## config.mk

```make
export PLATFORM = asap7
export DESIGN_NAME = uart_apb_fifo_flat
export DESIGN_NICKNAME = d
export VERILOG_FILES = /design/src/rtl/uart_apb_fifo_if.sv /design/src/rtl/uart_apb_fifo.sv /design/src/flat_wrapper.sv
export SDC_FILE = /design/constraint.sdc
export NUM_CORES = 1
export LEC_CHECK = 0
export BUFFER_PORTS_ARGS = -buffer_cell BUFx2_ASAP7_75t_R
export CAP_MARGIN = 20
export CELL_PAD_IN_SITES_DETAIL_PLACEMENT = 1
export CELL_PAD_IN_SITES_GLOBAL_PLACEMENT = 1
export CORE_UTILIZATION = 50
export CORNER = TC
export DETAILED_ROUTE_END_ITERATION = 6
export PLACE_DENSITY_LB_ADDON = 0.05
export SYNTH_ARGS = -nofsm -noshare
export SYNTH_HDL_FRONTEND = slang
export SYNTH_SLANG_ARGS = --single-unit
```

## constraint.sdc

```tcl
# times in ps, capacitances in fF
create_clock -name PCLK -period 710 [get_ports PCLK]
set_clock_uncertainty 10 [all_clocks]
set_input_delay 106.5 -clock PCLK [delete_from_list [all_inputs] [get_ports PCLK]]
set_output_delay 106.5 -clock PCLK [all_outputs]
set_load 1 [all_outputs]
```

## src/rtl/uart_apb_fifo_if.sv

```systemverilog
`timescale 1ns/1ps
// APB3 bus bundle between an SoC master and the uart_apb_fifo peripheral.
interface uart_apb_fifo_if;
  logic        PSEL;
  logic        PENABLE;
  logic        PWRITE;
  logic [31:0] PADDR;
  logic [31:0] PWDATA;
  logic [31:0] PRDATA;
  logic        PREADY;
  logic        PSLVERR;

  modport master (output PSEL, PENABLE, PWRITE, PADDR, PWDATA,
                  input  PRDATA, PREADY, PSLVERR);
  modport slave  (input  PSEL, PENABLE, PWRITE, PADDR, PWDATA,
                  output PRDATA, PREADY, PSLVERR);
endinterface

```

## src/rtl/uart_apb_fifo.sv

```systemverilog
`timescale 1ns/1ps
// APB UART with programmable divisor, optional parity and TX/RX FIFOs.
// Registers: 0x0 DATA, 0x4 STATUS, 0x8 CTRL, 0xC DIV.

module uart_apb_fifo_buf #(
  parameter int W     = 8,
  parameter int DEPTH = 16
) (
  input  logic                   clk,
  input  logic                   rst_n,
  input  logic                   flush,
  input  logic                   push,
  input  logic [W-1:0]           push_data,
  input  logic                   pop,
  output logic [W-1:0]           head,
  output logic [$clog2(DEPTH):0] count,
  output logic                   empty,
  output logic                   full
);
  localparam int AW = $clog2(DEPTH);
  typedef logic [AW:0] ptr_t;

  logic [W-1:0] mem [DEPTH];
  ptr_t         wr_ptr_reg, rd_ptr_reg;
  logic         do_push, do_pop;

  assign count   = wr_ptr_reg - rd_ptr_reg;
  assign empty   = (count == '0);
  assign full    = (count == ptr_t'(DEPTH));
  // A pop in the same cycle frees the slot, so a push into a full FIFO is legal then.
  assign do_push = push && (!full || pop) && !flush;
  assign do_pop  = pop && !empty;
  assign head    = mem[rd_ptr_reg[AW-1:0]];

  always_ff @(posedge clk) begin
    if (do_push) mem[wr_ptr_reg[AW-1:0]] <= push_data;
  end

  always_ff @(posedge clk or negedge rst_n) begin
    if (!rst_n) begin
      wr_ptr_reg <= '0;
      rd_ptr_reg <= '0;
    end else if (flush) begin
      rd_ptr_reg <= wr_ptr_reg;
    end else begin
      if (do_push) wr_ptr_reg <= wr_ptr_reg + ptr_t'(1);
      if (do_pop)  rd_ptr_reg <= rd_ptr_reg + ptr_t'(1);
    end
  end
endmodule

module uart_apb_fifo #(
  parameter int DATA_BITS   = 8,
  parameter int FIFO_DEPTH  = 16,
  parameter int DIV_W       = 16,
  parameter int DEFAULT_DIV = 434
) (
  input  logic               PCLK,
  input  logic               PRESETn,
  uart_apb_fifo_if.slave     apb,
  input  logic               RX,
  output logic               TX,
  output logic               irq
);
  localparam int CW = $clog2(FIFO_DEPTH) + 1;
  localparam int BW = $clog2(DATA_BITS);
  typedef logic [DIV_W-1:0] div_t;
  typedef logic [BW-1:0]    bit_t;
  typedef enum logic [2:0] {S_IDLE, S_START, S_DATA, S_PARITY, S_STOP} state_t;

  // Register file
  logic [5:0] ctrl_reg;
  div_t       div_reg;
  logic       tx_flush_reg, rx_flush_reg;
  logic       overrun_reg, frame_err_reg, parity_err_reg, irq_reg;

  // FIFO interfaces
  logic [DATA_BITS-1:0] tx_head, rx_head;
  logic [CW-1:0]        tx_count, rx_count;
  logic                 tx_empty, tx_full, rx_empty, rx_full;
  logic                 tx_push, tx_pop, rx_pop;

  // TX engine
  state_t               tx_state_reg;
  div_t                 tx_cnt_reg, tx_div_reg;
  bit_t                 tx_bit_reg;
  logic [DATA_BITS-1:0] tx_shift_reg;
  logic                 tx_par_reg, tx_pen_reg, tx_reg;
  logic                 tx_bit_end, tx_start, tx_busy;

  // RX engine
  logic                 rx_meta_reg, rx_sync_reg, rx_prev_reg;
  state_t               rx_state_reg;
  div_t                 rx_cnt_reg, rx_div_reg;
  bit_t                 rx_bit_reg;
  logic [DATA_BITS-1:0] rx_shift_reg;
  logic                 rx_pen_reg, rx_podd_reg;
  logic                 rx_push_reg, rx_fe_reg, rx_pe_reg;
  logic                 rx_bit_end, overrun_set;

  wire       tx_en      = ctrl_reg[0];
  wire       rx_en      = ctrl_reg[1];
  wire       parity_en  = ctrl_reg[2];
  wire       parity_odd = ctrl_reg[3];
  wire       irq_rx_en  = ctrl_reg[4];
  wire       irq_tx_en  = ctrl_reg[5];

  wire       access  = apb.PSEL & apb.PENABLE;
  wire [1:0] addr    = apb.PADDR[3:2];
  wire       data_wr = access &  apb.PWRITE & (addr == 2'd0);
  wire       data_rd = access & ~apb.PWRITE & (addr == 2'd0);
  div_t      div_wdata;
  logic      unused_apb;

  assign div_wdata   = apb.PWDATA[DIV_W-1:0];
  assign unused_apb  = ^{apb.PADDR[31:4], apb.PADDR[1:0], apb.PWDATA};
  assign apb.PREADY  = 1'b1;
  assign apb.PSLVERR = access && (addr == 2'd0) && (apb.PWRITE ? tx_full : rx_empty);
  assign tx_push     = data_wr & ~tx_full;
  assign rx_pop      = data_rd & ~rx_empty;
  assign tx_busy     = (tx_state_reg != S_IDLE);
  assign overrun_set = rx_push_reg & rx_full & ~rx_pop;
  assign TX          = tx_reg;
  assign irq         = irq_reg;

  always_comb begin
    apb.PRDATA = '0;
    if (access && !apb.PWRITE) begin
      case (addr)
        2'd0: if (!rx_empty) apb.PRDATA[DATA_BITS-1:0] = rx_head;
        2'd1: apb.PRDATA = {16'h0, 8'(rx_count), parity_err_reg, frame_err_reg, overrun_reg,
                            tx_busy, rx_full, rx_empty, tx_full, tx_empty};
        2'd2: apb.PRDATA = {26'h0, ctrl_reg};
        default: apb.PRDATA = 32'(div_reg);
      endcase
    end
  end

  uart_apb_fifo_buf #(.W(DATA_BITS), .DEPTH(FIFO_DEPTH)) u_tx_fifo (
    .clk(PCLK), .rst_n(PRESETn), .flush(tx_flush_reg), .push(tx_push), .push_data(apb.PWDATA[DATA_BITS-1:0]),
    .pop(tx_pop), .head(tx_head), .count(tx_count), .empty(tx_empty), .full(tx_full));

  uart_apb_fifo_buf #(.W(DATA_BITS), .DEPTH(FIFO_DEPTH)) u_rx_fifo (
    .clk(PCLK), .rst_n(PRESETn), .flush(rx_flush_reg), .push(rx_push_reg), .push_data(rx_shift_reg),
    .pop(rx_pop), .head(rx_head), .count(rx_count), .empty(rx_empty), .full(rx_full));

  always_ff @(posedge PCLK or negedge PRESETn) begin
    if (!PRESETn) begin
      ctrl_reg       <= '0;
      div_reg        <= div_t'(DEFAULT_DIV);
      tx_flush_reg   <= 1'b0;
      rx_flush_reg   <= 1'b0;
      overrun_reg    <= 1'b0;
      frame_err_reg  <= 1'b0;
      parity_err_reg <= 1'b0;
      irq_reg        <= 1'b0;
    end else begin
      tx_flush_reg   <= 1'b0;
      rx_flush_reg   <= 1'b0;
      // Hardware set wins over a simultaneous write-1-to-clear.
      overrun_reg    <= (overrun_reg    & ~(access & apb.PWRITE & (addr == 2'd1) & apb.PWDATA[5])) | overrun_set;
      frame_err_reg  <= (frame_err_reg  & ~(access & apb.PWRITE & (addr == 2'd1) & apb.PWDATA[6]))
                        | (rx_push_reg & rx_fe_reg);
      parity_err_reg <= (parity_err_reg & ~(access & apb.PWRITE & (addr == 2'd1) & apb.PWDATA[7])) | rx_pe_reg;
      if (access && apb.PWRITE && addr == 2'd2) begin
        ctrl_reg     <= apb.PWDATA[5:0];
        tx_flush_reg <= apb.PWDATA[6];
        rx_flush_reg <= apb.PWDATA[7];
      end
      if (access && apb.PWRITE && addr == 2'd3)
        div_reg <= (div_wdata < div_t'(4)) ? div_t'(4) : div_wdata;
      irq_reg <= (irq_rx_en & ~rx_empty) | (irq_tx_en & tx_empty)
                 | overrun_reg | frame_err_reg | parity_err_reg;
    end
  end

  assign tx_bit_end = (tx_cnt_reg == tx_div_reg - div_t'(1));
  // A new frame may begin from IDLE or straight out of the last STOP cycle.
  assign tx_start   = tx_en && !tx_empty &&
                      ((tx_state_reg == S_IDLE) || (tx_state_reg == S_STOP && tx_bit_end));
  assign tx_pop     = tx_start;

  always_ff @(posedge PCLK or negedge PRESETn) begin
    if (!PRESETn) begin
      tx_state_reg <= S_IDLE;
      tx_cnt_reg   <= '0;
      tx_div_reg   <= div_t'(4);
      tx_bit_reg   <= '0;
      tx_shift_reg <= '0;
      tx_par_reg   <= 1'b0;
      tx_pen_reg   <= 1'b0;
      tx_reg       <= 1'b1;
    end else if (tx_start) begin
      tx_state_reg <= S_START;
      tx_cnt_reg   <= '0;
      tx_div_reg   <= div_reg;
      tx_bit_reg   <= '0;
      tx_shift_reg <= tx_head;
      tx_par_reg   <= parity_odd ? ~^tx_head : ^tx_head;
      tx_pen_reg   <= parity_en;
      tx_reg       <= 1'b0;
    end else begin
      tx_cnt_reg <= tx_bit_end ? '0 : tx_cnt_reg + div_t'(1);
      case (tx_state_reg)
        S_IDLE: begin
          tx_cnt_reg <= '0;
          tx_reg     <= 1'b1;
        end
        S_START: if (tx_bit_end) begin
          tx_state_reg <= S_DATA;
          tx_reg       <= tx_shift_reg[0];
        end
        S_DATA: if (tx_bit_end) begin
          if (tx_bit_reg == bit_t'(DATA_BITS - 1)) begin
            tx_state_reg <= tx_pen_reg ? S_PARITY : S_STOP;
            tx_reg       <= tx_pen_reg ? tx_par_reg : 1'b1;
          end else begin
            tx_bit_reg   <= tx_bit_reg + bit_t'(1);
            tx_shift_reg <= tx_shift_reg >> 1;
            tx_reg       <= tx_shift_reg[1];
          end
        end
        S_PARITY: if (tx_bit_end) begin
          tx_state_reg <= S_STOP;
          tx_reg       <= 1'b1;
        end
        S_STOP: if (tx_bit_end) tx_state_reg <= S_IDLE;
        default: tx_state_reg <= S_IDLE;
      endcase
    end
  end

  assign rx_bit_end = (rx_cnt_reg == rx_div_reg - div_t'(1));

  always_ff @(posedge PCLK or negedge PRESETn) begin
    if (!PRESETn) begin
      rx_meta_reg  <= 1'b1;
      rx_sync_reg  <= 1'b1;
      rx_prev_reg  <= 1'b1;
      rx_state_reg <= S_IDLE;
      rx_cnt_reg   <= '0;
      rx_div_reg   <= div_t'(4);
      rx_bit_reg   <= '0;
      rx_shift_reg <= '0;
      rx_pen_reg   <= 1'b0;
      rx_podd_reg  <= 1'b0;
      rx_push_reg  <= 1'b0;
      rx_fe_reg    <= 1'b0;
      rx_pe_reg    <= 1'b0;
    end else begin
      rx_meta_reg <= RX;
      rx_sync_reg <= rx_meta_reg;
      rx_prev_reg <= rx_sync_reg;
      rx_push_reg <= 1'b0;
      rx_pe_reg   <= 1'b0;
      rx_cnt_reg  <= rx_bit_end ? '0 : rx_cnt_reg + div_t'(1);
      case (rx_state_reg)
        S_IDLE: begin
          rx_cnt_reg <= '0;
          if (rx_en && rx_prev_reg && !rx_sync_reg) begin
            rx_state_reg <= S_START;
            rx_div_reg   <= div_reg;
            rx_pen_reg   <= parity_en;
            rx_podd_reg  <= parity_odd;
          end
        end
        // Half a bit in: a high line here means the falling edge was a glitch.
        S_START: if (rx_cnt_reg == (rx_div_reg >> 1) - div_t'(1)) begin
          rx_cnt_reg   <= '0;
          rx_bit_reg   <= '0;
          rx_state_reg <= rx_sync_reg ? S_IDLE : S_DATA;
        end
        S_DATA: if (rx_bit_end) begin
          rx_shift_reg <= {rx_sync_reg, rx_shift_reg[DATA_BITS-1:1]};
          rx_bit_reg   <= rx_bit_reg + bit_t'(1);
          if (rx_bit_reg == bit_t'(DATA_BITS - 1))
            rx_state_reg <= rx_pen_reg ? S_PARITY : S_STOP;
        end
        S_PARITY: if (rx_bit_end) begin
          rx_pe_reg    <= rx_sync_reg != (rx_podd_reg ? ~^rx_shift_reg : ^rx_shift_reg);
          rx_state_reg <= S_STOP;
        end
        S_STOP: if (rx_bit_end) begin
          rx_push_reg  <= 1'b1;
          rx_fe_reg    <= ~rx_sync_reg;
          rx_state_reg <= S_IDLE;
        end
        default: rx_state_reg <= S_IDLE;
      endcase
    end
  end
endmodule

```

## src/flat_wrapper.sv

```systemverilog
// flat-port wrapper written by rule: the top's interface ports become plain ports
module uart_apb_fifo_flat 
#(
  parameter int DATA_BITS   = 8,
  parameter int FIFO_DEPTH  = 16,
  parameter int DIV_W       = 16,
  parameter int DEFAULT_DIV = 434
)
  (PCLK, PRESETn, RX, TX, irq, apb_PSEL, apb_PENABLE, apb_PWRITE, apb_PADDR, apb_PWDATA, apb_PRDATA, apb_PREADY, apb_PSLVERR);
  uart_apb_fifo_if apb_i ();
  input  logic PCLK;
  input  logic PRESETn;
  input  logic RX;
  output logic TX;
  output logic irq;
  input wire logic [$bits(apb_i.PSEL)-1:0] apb_PSEL;
  input wire logic [$bits(apb_i.PENABLE)-1:0] apb_PENABLE;
  input wire logic [$bits(apb_i.PWRITE)-1:0] apb_PWRITE;
  input wire logic [$bits(apb_i.PADDR)-1:0] apb_PADDR;
  input wire logic [$bits(apb_i.PWDATA)-1:0] apb_PWDATA;
  output wire logic [$bits(apb_i.PRDATA)-1:0] apb_PRDATA;
  output wire logic [$bits(apb_i.PREADY)-1:0] apb_PREADY;
  output wire logic [$bits(apb_i.PSLVERR)-1:0] apb_PSLVERR;
  assign apb_i.PSEL = apb_PSEL;
  assign apb_i.PENABLE = apb_PENABLE;
  assign apb_i.PWRITE = apb_PWRITE;
  assign apb_i.PADDR = apb_PADDR;
  assign apb_i.PWDATA = apb_PWDATA;
  assign apb_PRDATA = apb_i.PRDATA;
  assign apb_PREADY = apb_i.PREADY;
  assign apb_PSLVERR = apb_i.PSLVERR;
  uart_apb_fifo #(.DATA_BITS(DATA_BITS), .FIFO_DEPTH(FIFO_DEPTH), .DIV_W(DIV_W), .DEFAULT_DIV(DEFAULT_DIV)) u_core (.PCLK(PCLK), .PRESETn(PRESETn), .apb(apb_i), .RX(RX), .TX(TX), .irq(irq));
endmodule
```

[After elaboration in Yosys (flattened, before gate mapping)]
Memories as Yosys holds them, arrays and structs flattened.
Index checks and enable logic that the tools add are counted.
Word-level totals
  register bits: 151
  memory bits (writable): 256
  input bits: 70
  output and inout port bits: 36
  word-level logic and storage cells: 235
  memories kept: 2
Cells by class
  add/sub/neg operators: 13
  magnitude comparators: 1
  equality and inequality tests: 32
  muxes and demuxes: 63
  bitwise gates (word level): 36
  reductions and logical operators: 55
Memories
  u_core.u_rx_fifo.mem: words 16, bits a word 8, read ports 1, clocked after memory_dff 0, write ports 1, RTL line uart_apb_fifo.sv:23  | logic [W-1:0] mem [DEPTH];
  u_core.u_tx_fifo.mem: words 16, bits a word 8, read ports 1, clocked after memory_dff 0, write ports 1, RTL line uart_apb_fifo.sv:23
Operators by type and width (number)
  $mux 16: 7
  $mux 3: 20
  $eq 16x16->1: 3
  $mux 8: 5
  $add 16x1->16 const B: 2
  $pmux 16 s2: 1
  $sub 16x1->16 const B: 2
  $pmux 3 s5: 2
  $pmux 8 s3: 1
  $add 5x1->5 const B: 4
  $mux 5: 4
  $and 1x1->1: 19
  $mux 1: 19
  $logic_and 1x1->1: 17
  $lt 16x3->1 const B: 1
  $pmux 8 s2: 1
  $reduce_xnor 8->1: 2
  $reduce_xor 8->1: 2
  $sub 15x1->16 const B: 1
  $ne 3x2->1 const B: 5
  $eq 3x2->1 const B: 4
  $eq 3x3->1 const B: 4
  $ne 2x1->1 const B: 6
  $reduce_and 6->1: 2
  25 further kinds: 66

[Logic depth before layout (Yosys ltp)]
Gate-level depths: netlist (run 1).
  word-level depth: 10
  depth in mapped cells: 18
  mapped depth without buffers: 14

[Hierarchy]
From an unflattened synthesis (run 1), not the netlist that was laid out.
Unflattened totals
  cell total of the unflattened synthesis: 2698
  area, all modules: 339.874 um2
Modules (own cells, without submodules)
  uart_apb_fifo: times used 1, cells an instance 898, area an instance 125.490 um2, seq. area each 49.659 um2
  uart_apb_fifo_buf at u_core.u_rx_fifo: times used 1, cells an instance 900, area an instance 107.834 um2, seq. area each 41.116 um2
  uart_apb_fifo_buf at u_core.u_tx_fifo: times used 1, cells an instance 900, area an instance 106.551 um2, seq. area each 41.116 um2

[Least setup slack after synthesis (run 1)]
No wires, ideal clock.
  path kind: flip-flop to flip-flop
  start: register u_core.u_rx_fifo.rd_ptr_reg[0]
  end: memory u_core.u_rx_fifo.mem[15][7]
  library setup time: 19.9 ps
  data arrival time: 563.0 ps
  data required time: 680.1 ps
  setup slack: 117.1 ps
  cell stages (with the launch flop): 19
  path buffers: 4
  period minus slack after synthesis: 592.9 ps
  cells stage by stage: DFFASRHQNx1 -> BUFx2 -> INVx1 -> BUFx2 -> AND2x2 -> MAJx2 -> FAx1 -> INVx1 -> FAx1 -> NOR2x1 -> AND3x1 -> NAND3x1 -> AND3x1 -> AND2x2 -> AND3x1 -> BUFx2 -> BUFx2 -> AO21x1 -> OA21x2
On the way
  longest elaborated chain between the ends: 9
  elaborated cells between the ends (all ways): 11
  classes of those cells: 1 x add/sub; 1 x eq/ne; 2 x mux; 2 x bitwise; 5 x reduce/logical
Ends and longest elaborated chain
  start: declaration: RTL line uart_apb_fifo.sv:24  | ptr_t wr_ptr_reg, rd_ptr_reg;
  start signal: assignment: RTL line uart_apb_fifo.sv:44  | rd_ptr_reg <= wr_ptr_reg;
  start signal: assignment: RTL line uart_apb_fifo.sv:47  | if (do_pop) rd_ptr_reg <= rd_ptr_reg + ptr_t'(1);
  $sub 5x5->5 (*): RTL line uart_apb_fifo.sv:27  | assign count = wr_ptr_reg - rd_ptr_reg;
  $logic_not 5->1: RTL line uart_apb_fifo.sv:28  | assign empty = (count == '0);
  $not 1->1: RTL line uart_apb_fifo.sv:120  | assign rx_pop = data_rd & ~rx_empty;
  $and 1x1->1: RTL line uart_apb_fifo.sv:120
  $logic_or 1x1->1 (*): RTL line uart_apb_fifo.sv:31  | assign do_push = push && (!full || pop) && !flush;
  $logic_and 1x1->1 (*) (2 in a row): RTL line uart_apb_fifo.sv:31
  $mux 1 (*): RTL line uart_apb_fifo.sv:36  | if (do_push) mem[wr_ptr_reg[AW-1:0]] <= push_data;
  $mux 1 (not written as such) (*): RTL line uart_apb_fifo.sv:36
  end: declaration: RTL line uart_apb_fifo.sv:23
Mark *: on every way between the ends. The rest lies on a longest branch, timed or not.

[Final worst setup path (run 1)]
  start: register u_core.u_rx_fifo.rd_ptr_reg[0]
  end: output port apb_PRDATA[2]
On the way
  longest elaborated chain between the ends: 5
  elaborated cells between the ends (all ways): 6
  classes of those cells: 1 x add/sub; 3 x mux; 1 x reduce/logical; 1 x memory
Ends and longest elaborated chain
  $sub 5x5->5: RTL line uart_apb_fifo.sv:27
  $logic_not 5->1: RTL line uart_apb_fifo.sv:28
  $mux 8: RTL line uart_apb_fifo.sv:130  | 2'd0: if (!rx_empty) apb.PRDATA[DATA_BITS-1:0] = rx_head;
  $pmux 8 s3 (*): RTL line uart_apb_fifo.sv:129  | case (addr)
  $mux 16 (*): RTL line uart_apb_fifo.sv:128  | if (access && !apb.PWRITE) begin
  end: declaration: RTL line flat_wrapper.sv:21  | output wire logic [$bits(apb_i.PRDATA)-1:0] apb_PRDATA;
Marks and branches as above.

==> summary.txt, run 1 <==
Global routing
  • Vias in the first global route: around 19000
  • Total track usage: 0.111
  • First-pass GRT wire length: 10600 microns
  • Largest net degree at the start of global routing: 102
  • Total grt overflow: 0

Detailed routing
  • Drt wl/cell: 2.65 microns
  • Vias per cell: 7.95
  • M3 routed WL: 3480 microns
  • WL M4: 453 microns
  • DRT Pass-1 Iters: 4
  • Routed Antenna Nets: 0
  • M2 wire length: 2880 microns
  • Routed wire length: between 6000 and 7000 microns
  • Vias: 20800
  • DRC Markers: 0
  • Initial DRC count: 486

Setup path
  • Data required time at the worst endpoint: 594 ps
  • Crit Path Class: reg -> out
  • CP Launch Type: flip-flop
  • CP endpoint kind: output pin
  • Max FO, Critical Path: 11
  • Arr. time, crit path: 567 ps

Clock network
  • # H-tree levels: 1
  • CTS root buffer: BUFx8
  • CTS clock-pin slew for the worst setup and hold paths: 17 ps
  • Clk sinks: 407
  • Bufs on Longest Clock Path: 3
  • Total CTS buffers: 24
  • Clock Latency Late Sink: 97 ps
  • CTS tree: done

Pwr
  • Seq pwr share: 0.380
  • P per Cell Area: approximately 7500 nW/um^2
  • Worst VDD drop: 3000 uV
  • Leakage power total: 286 nW
  • Share of power burned in combinational logic: 0.391
  • Internal power: between 1.5 and 2 mW
  • Clock power share: 0.228
  • Sw Share: 0.345
  • Sw power: 848 uW

Synthesis
  • Syn avg cell area: 0.134 sq um
  • Sequential element share of the synthesized area: 0.418
  • Main flop type after synthesis: DFFHQNx1
  • Synth Register Bits: 407
  • Synth Instances: 2347
  • Ys async rst share: 0.371
  • Post-synth cell types: 50
  • Synthesis Warnings: 1
  • Post-Syn Area: 315 sq um

Timing
  • Max Freq: 1.46 GHz
  • Tmin final: 683 ps
  • Worst Tran Pin Value: 284 ps
  • Number of failing hold endpoints at the final stage: 0
  • Final period utilization: 0.962
  • Slew Viols, Final: 0
  • Setup TNS: 0 ps
  • Unrepaired setup endpoints after global routing: no
  • Slew headroom: 0.114
  • Final setup vio count: 0

Status
  • Outcome: finished, final reports clean

Worst hold path
  • Hold Crit Class: in -> async

Die
  • Core area: between 600 and 700 sq um
  • Rows: between 90 and 100
  • Die Area: around 740 sq um
  • Die Ht: 27.1 microns
  • Die width: 27.1 microns
  • I/O Pins: 106
  • Starting density of the core: 0.507

Finish
  • Final #Nets: around 2500
  • Share of post-route cells with drive strength above 1: 0.311
  • P&R area growth vs syn: 4.39%
  • Antenna cells: 0
  • Fin area: 329 sq um

Place
  • RePlAce Congestion: 0.577
  • HPWL after DPL: around 4700 microns
  • I/O Buffers: 42
  • Placed instance area: 318 sq um

Job
  • Max-cap violations: 0
[kinds of logic after synthesis]
kind of cell               share of synthesized area
AOI/OAI and AO/OA                              0.225
xor gates and xnor gates                      0.0540
adders and majority gates                    0.00171
buffers and inverters                         0.0695
DFF                                            0.418
other                                       0.000277
and+or+nand+nor                                0.232
[cell type report]
type	instances	area, sq um
fillers	4055	293
tie cells	168	7.35
clock buffers	35	10.1
repair buffers	62	5.00
well taps	184	5.37
inverters	163	7.14
flip-flops and latches	407	132
multi-input cells	1583	162
clock inverters	9	0.816
[placed cells by master, fill, tap and decap left out, types with 6 or more instances in the layout]
cell type    instances
NAND2x1            389
NAND3x1             10
BUFx16f             22
AND4x1              25
BUFx2               44
AO21x1             151
TIEHIx1            152
DFFHQNx1           256
DFFASRHQNx1        151
AOI21x1             24
OR4x1               10
OAI21x1             20
TIELOx1             16
AND3x1             110
OA21x2             322
AND5x1               8
OR2x2               22
NOR2x1              55
AO221x1             26
OR3x1               67
AND2x2              88
BUFx3               16
AND4x2               6
XOR2x2              34
NOR3x1               8
AO22x1              11
XNOR2x2             71
OA211x2             89
INVx1              162
[layer usage]
layer | share of wire | GRT usage
M7 | 0 | 0
M6 | 0 | 0
M5 | 0.015 | 0.0135
M4 | 0.066 | 0.0135
M3 | 0.50 | 0.237
M2 | 0.42 | 0.276
[worst max-delay path, stage by stage (launching register included)]
cell         delay, ps
DFFASRHQNx1         67
INVx2               27
AND2x2              34
MAJx2               30
FAx1                21
INVx1               20
FAx1                48
BUFx3               27
NOR2x1              11
AND3x1              38
AO21x1              33
NOR2x2              23
OA21x2              27
AO21x1              22
AND3x1              19
BUFx2               21
[metrics by stage]
step / std cells / utilization / hold slack (ps) / power (mW) / worst slack [ps]
floorplan: 2513 / - / 36.6 / 1.81 / 117
global placement: 2564 / 0.511 / 37.9 / 1.89 / 74.5
detailed placement: 2564 / 0.511 / 40.6 / 1.91 / 66.8
CTS: 2611 / 0.529 / 12.2 / 2.46 / 15.4
global route: 2611 / 0.529 / 8.29 / 2.54 / 3.30
finish: 2611 / 0.529 / 17.3 / 2.46 / 27.0
[power groups by stage]
stage	Sequential, mW	Combinational, mW	Clock, mW
after floorplan	0.896	0.918	0
final	0.934	0.961	0.561
after global placement	0.952	0.943	0
after global routing	0.943	1.01	0.587
after detailed placement	0.955	0.954	0
after CTS	0.936	0.960	0.567
[cell usage after synthesis, types with 3 or more instances]
cell type    number  share of area
AND4x1           25         0.0081
AO221x1          26          0.012
INVx1           163          0.023
AOI211x1          3         0.0017
AO22x1           11         0.0046
OR5x1             3         0.0011
OA211x2          89          0.033
AND5x1            8         0.0030
BUFx6f            8         0.0037
XOR2x2           34          0.017
AO32x1            4         0.0015
NAND2x1         389           0.11
DFFHQNx1        256           0.24
AND3x1          110          0.031
OR4x1            10         0.0032
XNOR2x2          71          0.036
AOI221x1          3         0.0019
AOI21x1          24         0.0089
BUFx2           174          0.040
AO21x1          151          0.042
NOR2x1           56          0.016
AND2x2           88          0.024
OAI21x1          20         0.0074
OA21x2          322           0.10
DFFASRHQNx1     151           0.18
OR3x1            67          0.019
OA22x2            3         0.0014
NAND3x1          10         0.0051
AND4x2            6         0.0022
BUFx3             7         0.0019
OR2x2            22         0.0061
NOR3x1            8         0.0041
OAI22x1           4         0.0018
[what timing repair did]
item                                   CTS  global route
hold buffers                             1             0
pin swaps                                1             0
gates resized for setup                  1             1
setup buffers                            2             0
endpoints found under the hold margin    1             0
setup endpoints to repair                8             1
[final timing paths]
kind	slack, ps	depth (start not counted)	to	start
setup / recovery	27	15	apb_PRDATA[2]	u_core.u_rx_fifo.rd_ptr_reg[0]
hold / removal	17	1	u_core.tx_cnt_reg[14]	PRESETn
setup reg to reg	109	15	u_core.u_rx_fifo.mem[10][6]	u_core.u_rx_fifo.rd_ptr_reg[0]
hold reg to reg	34	1	u_core.parity_err_reg	u_core.rx_pe_reg
max in group asynchronous	507	2	u_core.rx_div_reg[2]	PRESETn
min in group PCLK	17	2	u_core.rx_meta_reg	RX
(Power assumes the default switching activity.)
==> run 2: changes to the inputs <==
Settings changed: SETUP_SLACK_MARGIN from default to 40.0.
==> run 2 against run 1 <==
Largest cell class unchanged. Critical path type unchanged. Clock power is essentially flat. Final cell count increased by 0.27%. Clock-buffer cell count stayed put.
==> summary.txt, run 2 (synthesized netlist as in run 1, its figures left out) <==
Timing
  • Tmin final: 644 ps (-38.6 ps)
  • Final period utilization: 0.908 (-0.0543)
  • Hold Worst Slack: 18.0 ps (+0.753 ps)
  • Max Freq: 1.55 GHz (+6.0%)
  • Worst Tran Pin Value: 268 ps (-15.2 ps)
  • Slew headroom: 0.161 (+0.0473)
  • Final setup vio count: 0 (unchanged)
  • Slew Viols, Final: 0 (unchanged)
  • Setup TNS: 0 ps (unchanged)
  • Number of failing hold endpoints at the final stage: 0 (unchanged)
  • Unrepaired setup endpoints after global routing: no

Worst hold path
  • Worst hold start: RX
  • Endpoint of the worst hold path: u_core.rx_meta_reg
  • Worst hold stages: 2
  • Hold Crit Class: in -> reg

Clock network
  • Clk sinks: 407 (unchanged)
  • CTS root buffer: BUFx8
  • # H-tree levels: 1 (unchanged)
  • CTS clock-pin slew for the worst setup and hold paths: 17 ps (about the same)
  • CTS tree: done
  • Clock Latency Late Sink: 97 ps (about the same)
  • Total CTS buffers: 24 (unchanged)
  • Bufs on Longest Clock Path: 3 (unchanged)

Setup path
  • Worst-path cell chain: BUFx6f > AND2x2 > MAJx2 > FAx1 > INVx1 > FAx1 > BUFx3 > NOR2x1 > AND3x4 > AO21x2 > NOR2x2 > BUFx6f > OA21x2 > OA21x2 > BUFx2
  • Slowest stage delay, CP: 61 ps (-6 ps)
  • Worst r2r dst: u_core.u_rx_fifo.mem[10][0]
  • Cell family contributing the most delay on the critical path: buffers and inverters
  • Crit path buf inv count: 5 (+1)
  • R2R depth: 15 (unchanged)
  • Worst r2r src: u_core.u_rx_fifo.wr_ptr_reg[0]
  • Max FO, Critical Path: 6 (-5)
  • Data required time at the worst endpoint: 594 ps (about the same)
  • Worst R2R Setup Slack: 127 ps (+18 ps)
  • Arr. time, crit path: 528 ps (-39 ps)
  • CP endpoint kind: output pin
  • CP Launch Type: flip-flop
  • Crit Path Class: reg -> out
  • Slowest cell on the critical path: DFFASRHQNx1

Finish
  • Most frequent cells in the layout: 389 x NAND2x1, 322 x OA21x2, 256 x DFFHQNx1
  • Antenna cells: 0 (unchanged)
  • Most common cell after layout, fill and taps aside: NAND2x1
  • Share of post-route cells with drive strength above 1: 0.314 (+0.00321)
  • Final #Nets: 2488 (+0.28%)
  • P&R area growth vs syn: 4.67%

Detailed routing
  • DRC Markers: 0 (unchanged)
  • Vias: 20800 (+0.31%)
  • Routed Antenna Nets: 0 (unchanged)
  • Routed wire length: 6940 microns (+0.32%)
  • Vias per cell: 7.95 (about the same)
  • DRT Pass-1 Iters: 4 (unchanged)
  • Drt wl/cell: 2.65 microns (about the same)
  • Initial DRC count: 499 (+2.7%)
  • M3 routed WL: 3500 microns (+0.69%)
  • M2 wire length: 2870 microns (-0.21%)
  • WL M4: 458 microns (+1.1%)

Global routing
  • Largest net degree at the start of global routing: 102 (unchanged)
  • Total grt overflow: 0 (unchanged)
  • First-pass GRT wire length: 10600 microns (about the same)
  • Vias in the first global route: 19300 (+0.016%)
  • Total track usage: 0.111 (about the same)

Status
  • Outcome: finished, final reports clean

Die
  • Core area: 622 sq um (unchanged)
  • Die width: 27.1 microns (unchanged)
  • Starting density of the core: 0.507 (unchanged)
  • I/O Pins: 106 (unchanged)
  • Die Area: 735 sq um (unchanged)
  • Rows: 92 (unchanged)
  • Die Ht: 27.1 microns (unchanged)

Pwr
  • P per Cell Area: 7450 nW/um^2 (-0.12%)
  • Leakage power total: 288 nW (+0.63%)
  • Worst VDD drop: 3000 uV (about the same)

Job
  • Max-cap violations: 0 (unchanged)

Place
  • RePlAce Congestion: 0.577 (unchanged)
  • I/O Buffers: 42 (unchanged)
  • HPWL after DPL: 4730 microns (unchanged)
==> run 2: changes by cell type in the layout (fill, tap and decap cells not counted) <==
cell    change
BUFx3       +5
AND3x4      +1
INVx1       -1
INVx3       +1
AO21x2      +1
BUFx6f      +2
AO21x1      -1
AND3x1      -1
==> run 2: worst max-delay path by stage <==
| stage | start | end | slack (ps) | cells past startpoint |
|---|---|---|---|---|
| floorplan | u_core.u_rx_fifo.rd_ptr_reg[0] | u_core.u_rx_fifo.mem[15][7] | 117 | 18 |
| global placement | u_core.u_rx_fifo.rd_ptr_reg[0] | u_core.u_rx_fifo.mem[10][3] | 75 | 14 |
| detailed placement | u_core.u_rx_fifo.rd_ptr_reg[0] | u_core.u_rx_fifo.mem[1][5] | 67 | 14 |
| CTS | u_core.u_rx_fifo.wr_ptr_reg[0] | apb_PRDATA[2] | 43 | 15 |
| global route | u_core.u_rx_fifo.wr_ptr_reg[0] | apb_PRDATA[7] | 44 | 15 |
| finish | u_core.u_rx_fifo.wr_ptr_reg[0] | apb_PRDATA[0] | 66 | 15 |
==> run 2: area by class of cell <==
class                           instances  area [sq um]
Multi-Input combinational cell       1583           162
Fill cell                            4062           292
Clock buffer                           35          10.1
Tie cell                              168          7.35
Timing Repair Buffer                   69          5.73
Tap cell                              184          5.37
Clock inverter                          9         0.816
Sequential cell                       407           132
Inverter                              163          7.17
==> run 2: stage by stage <==
stage | cell area, sq um | setup WS (ps) | cells | total power [mW] | util
after floorplan | 323 | 117 | 2513 | 1.81 | -
after global placement | 318 | 74.5 | 2564 | 1.89 | 0.511
after detailed placement | 318 | 66.8 | 2564 | 1.91 | 0.511
after CTS | 329 | 43.1 | 2612 | 2.46 | 0.529
after global routing | 330 | 43.7 | 2618 | 2.54 | 0.530
final | 330 | 65.5 | 2618 | 2.46 | 0.530
==> run 2: timing repair <==
action	in CTS	in global routing
setup buffers	3	6
endpoints found under the setup margin	9	6
hold buffers	1	0
resized for setup	4	4
pin swaps	1	1
endpoints found under the hold margin	1	0
==> run 2: power breakdown <==
group          switching, mW  internal, mW  leakage [nW]  total (mW)
Clock                  0.253         0.309          16.8       0.562
Combinational          0.459         0.505           191       0.964
Sequential             0.138         0.797          80.2       0.935
Total                  0.850          1.61           288        2.46
==> run 2: per-layer routing <==
metal  up-vias  track usage  part of all wire
M1        7841            -                 -
M2       12100        0.276              0.41
M3         789        0.237              0.50
M4          75       0.0135             0.066
M5           2       0.0131             0.014
M6           2            0                 0
M7           -            0                 0
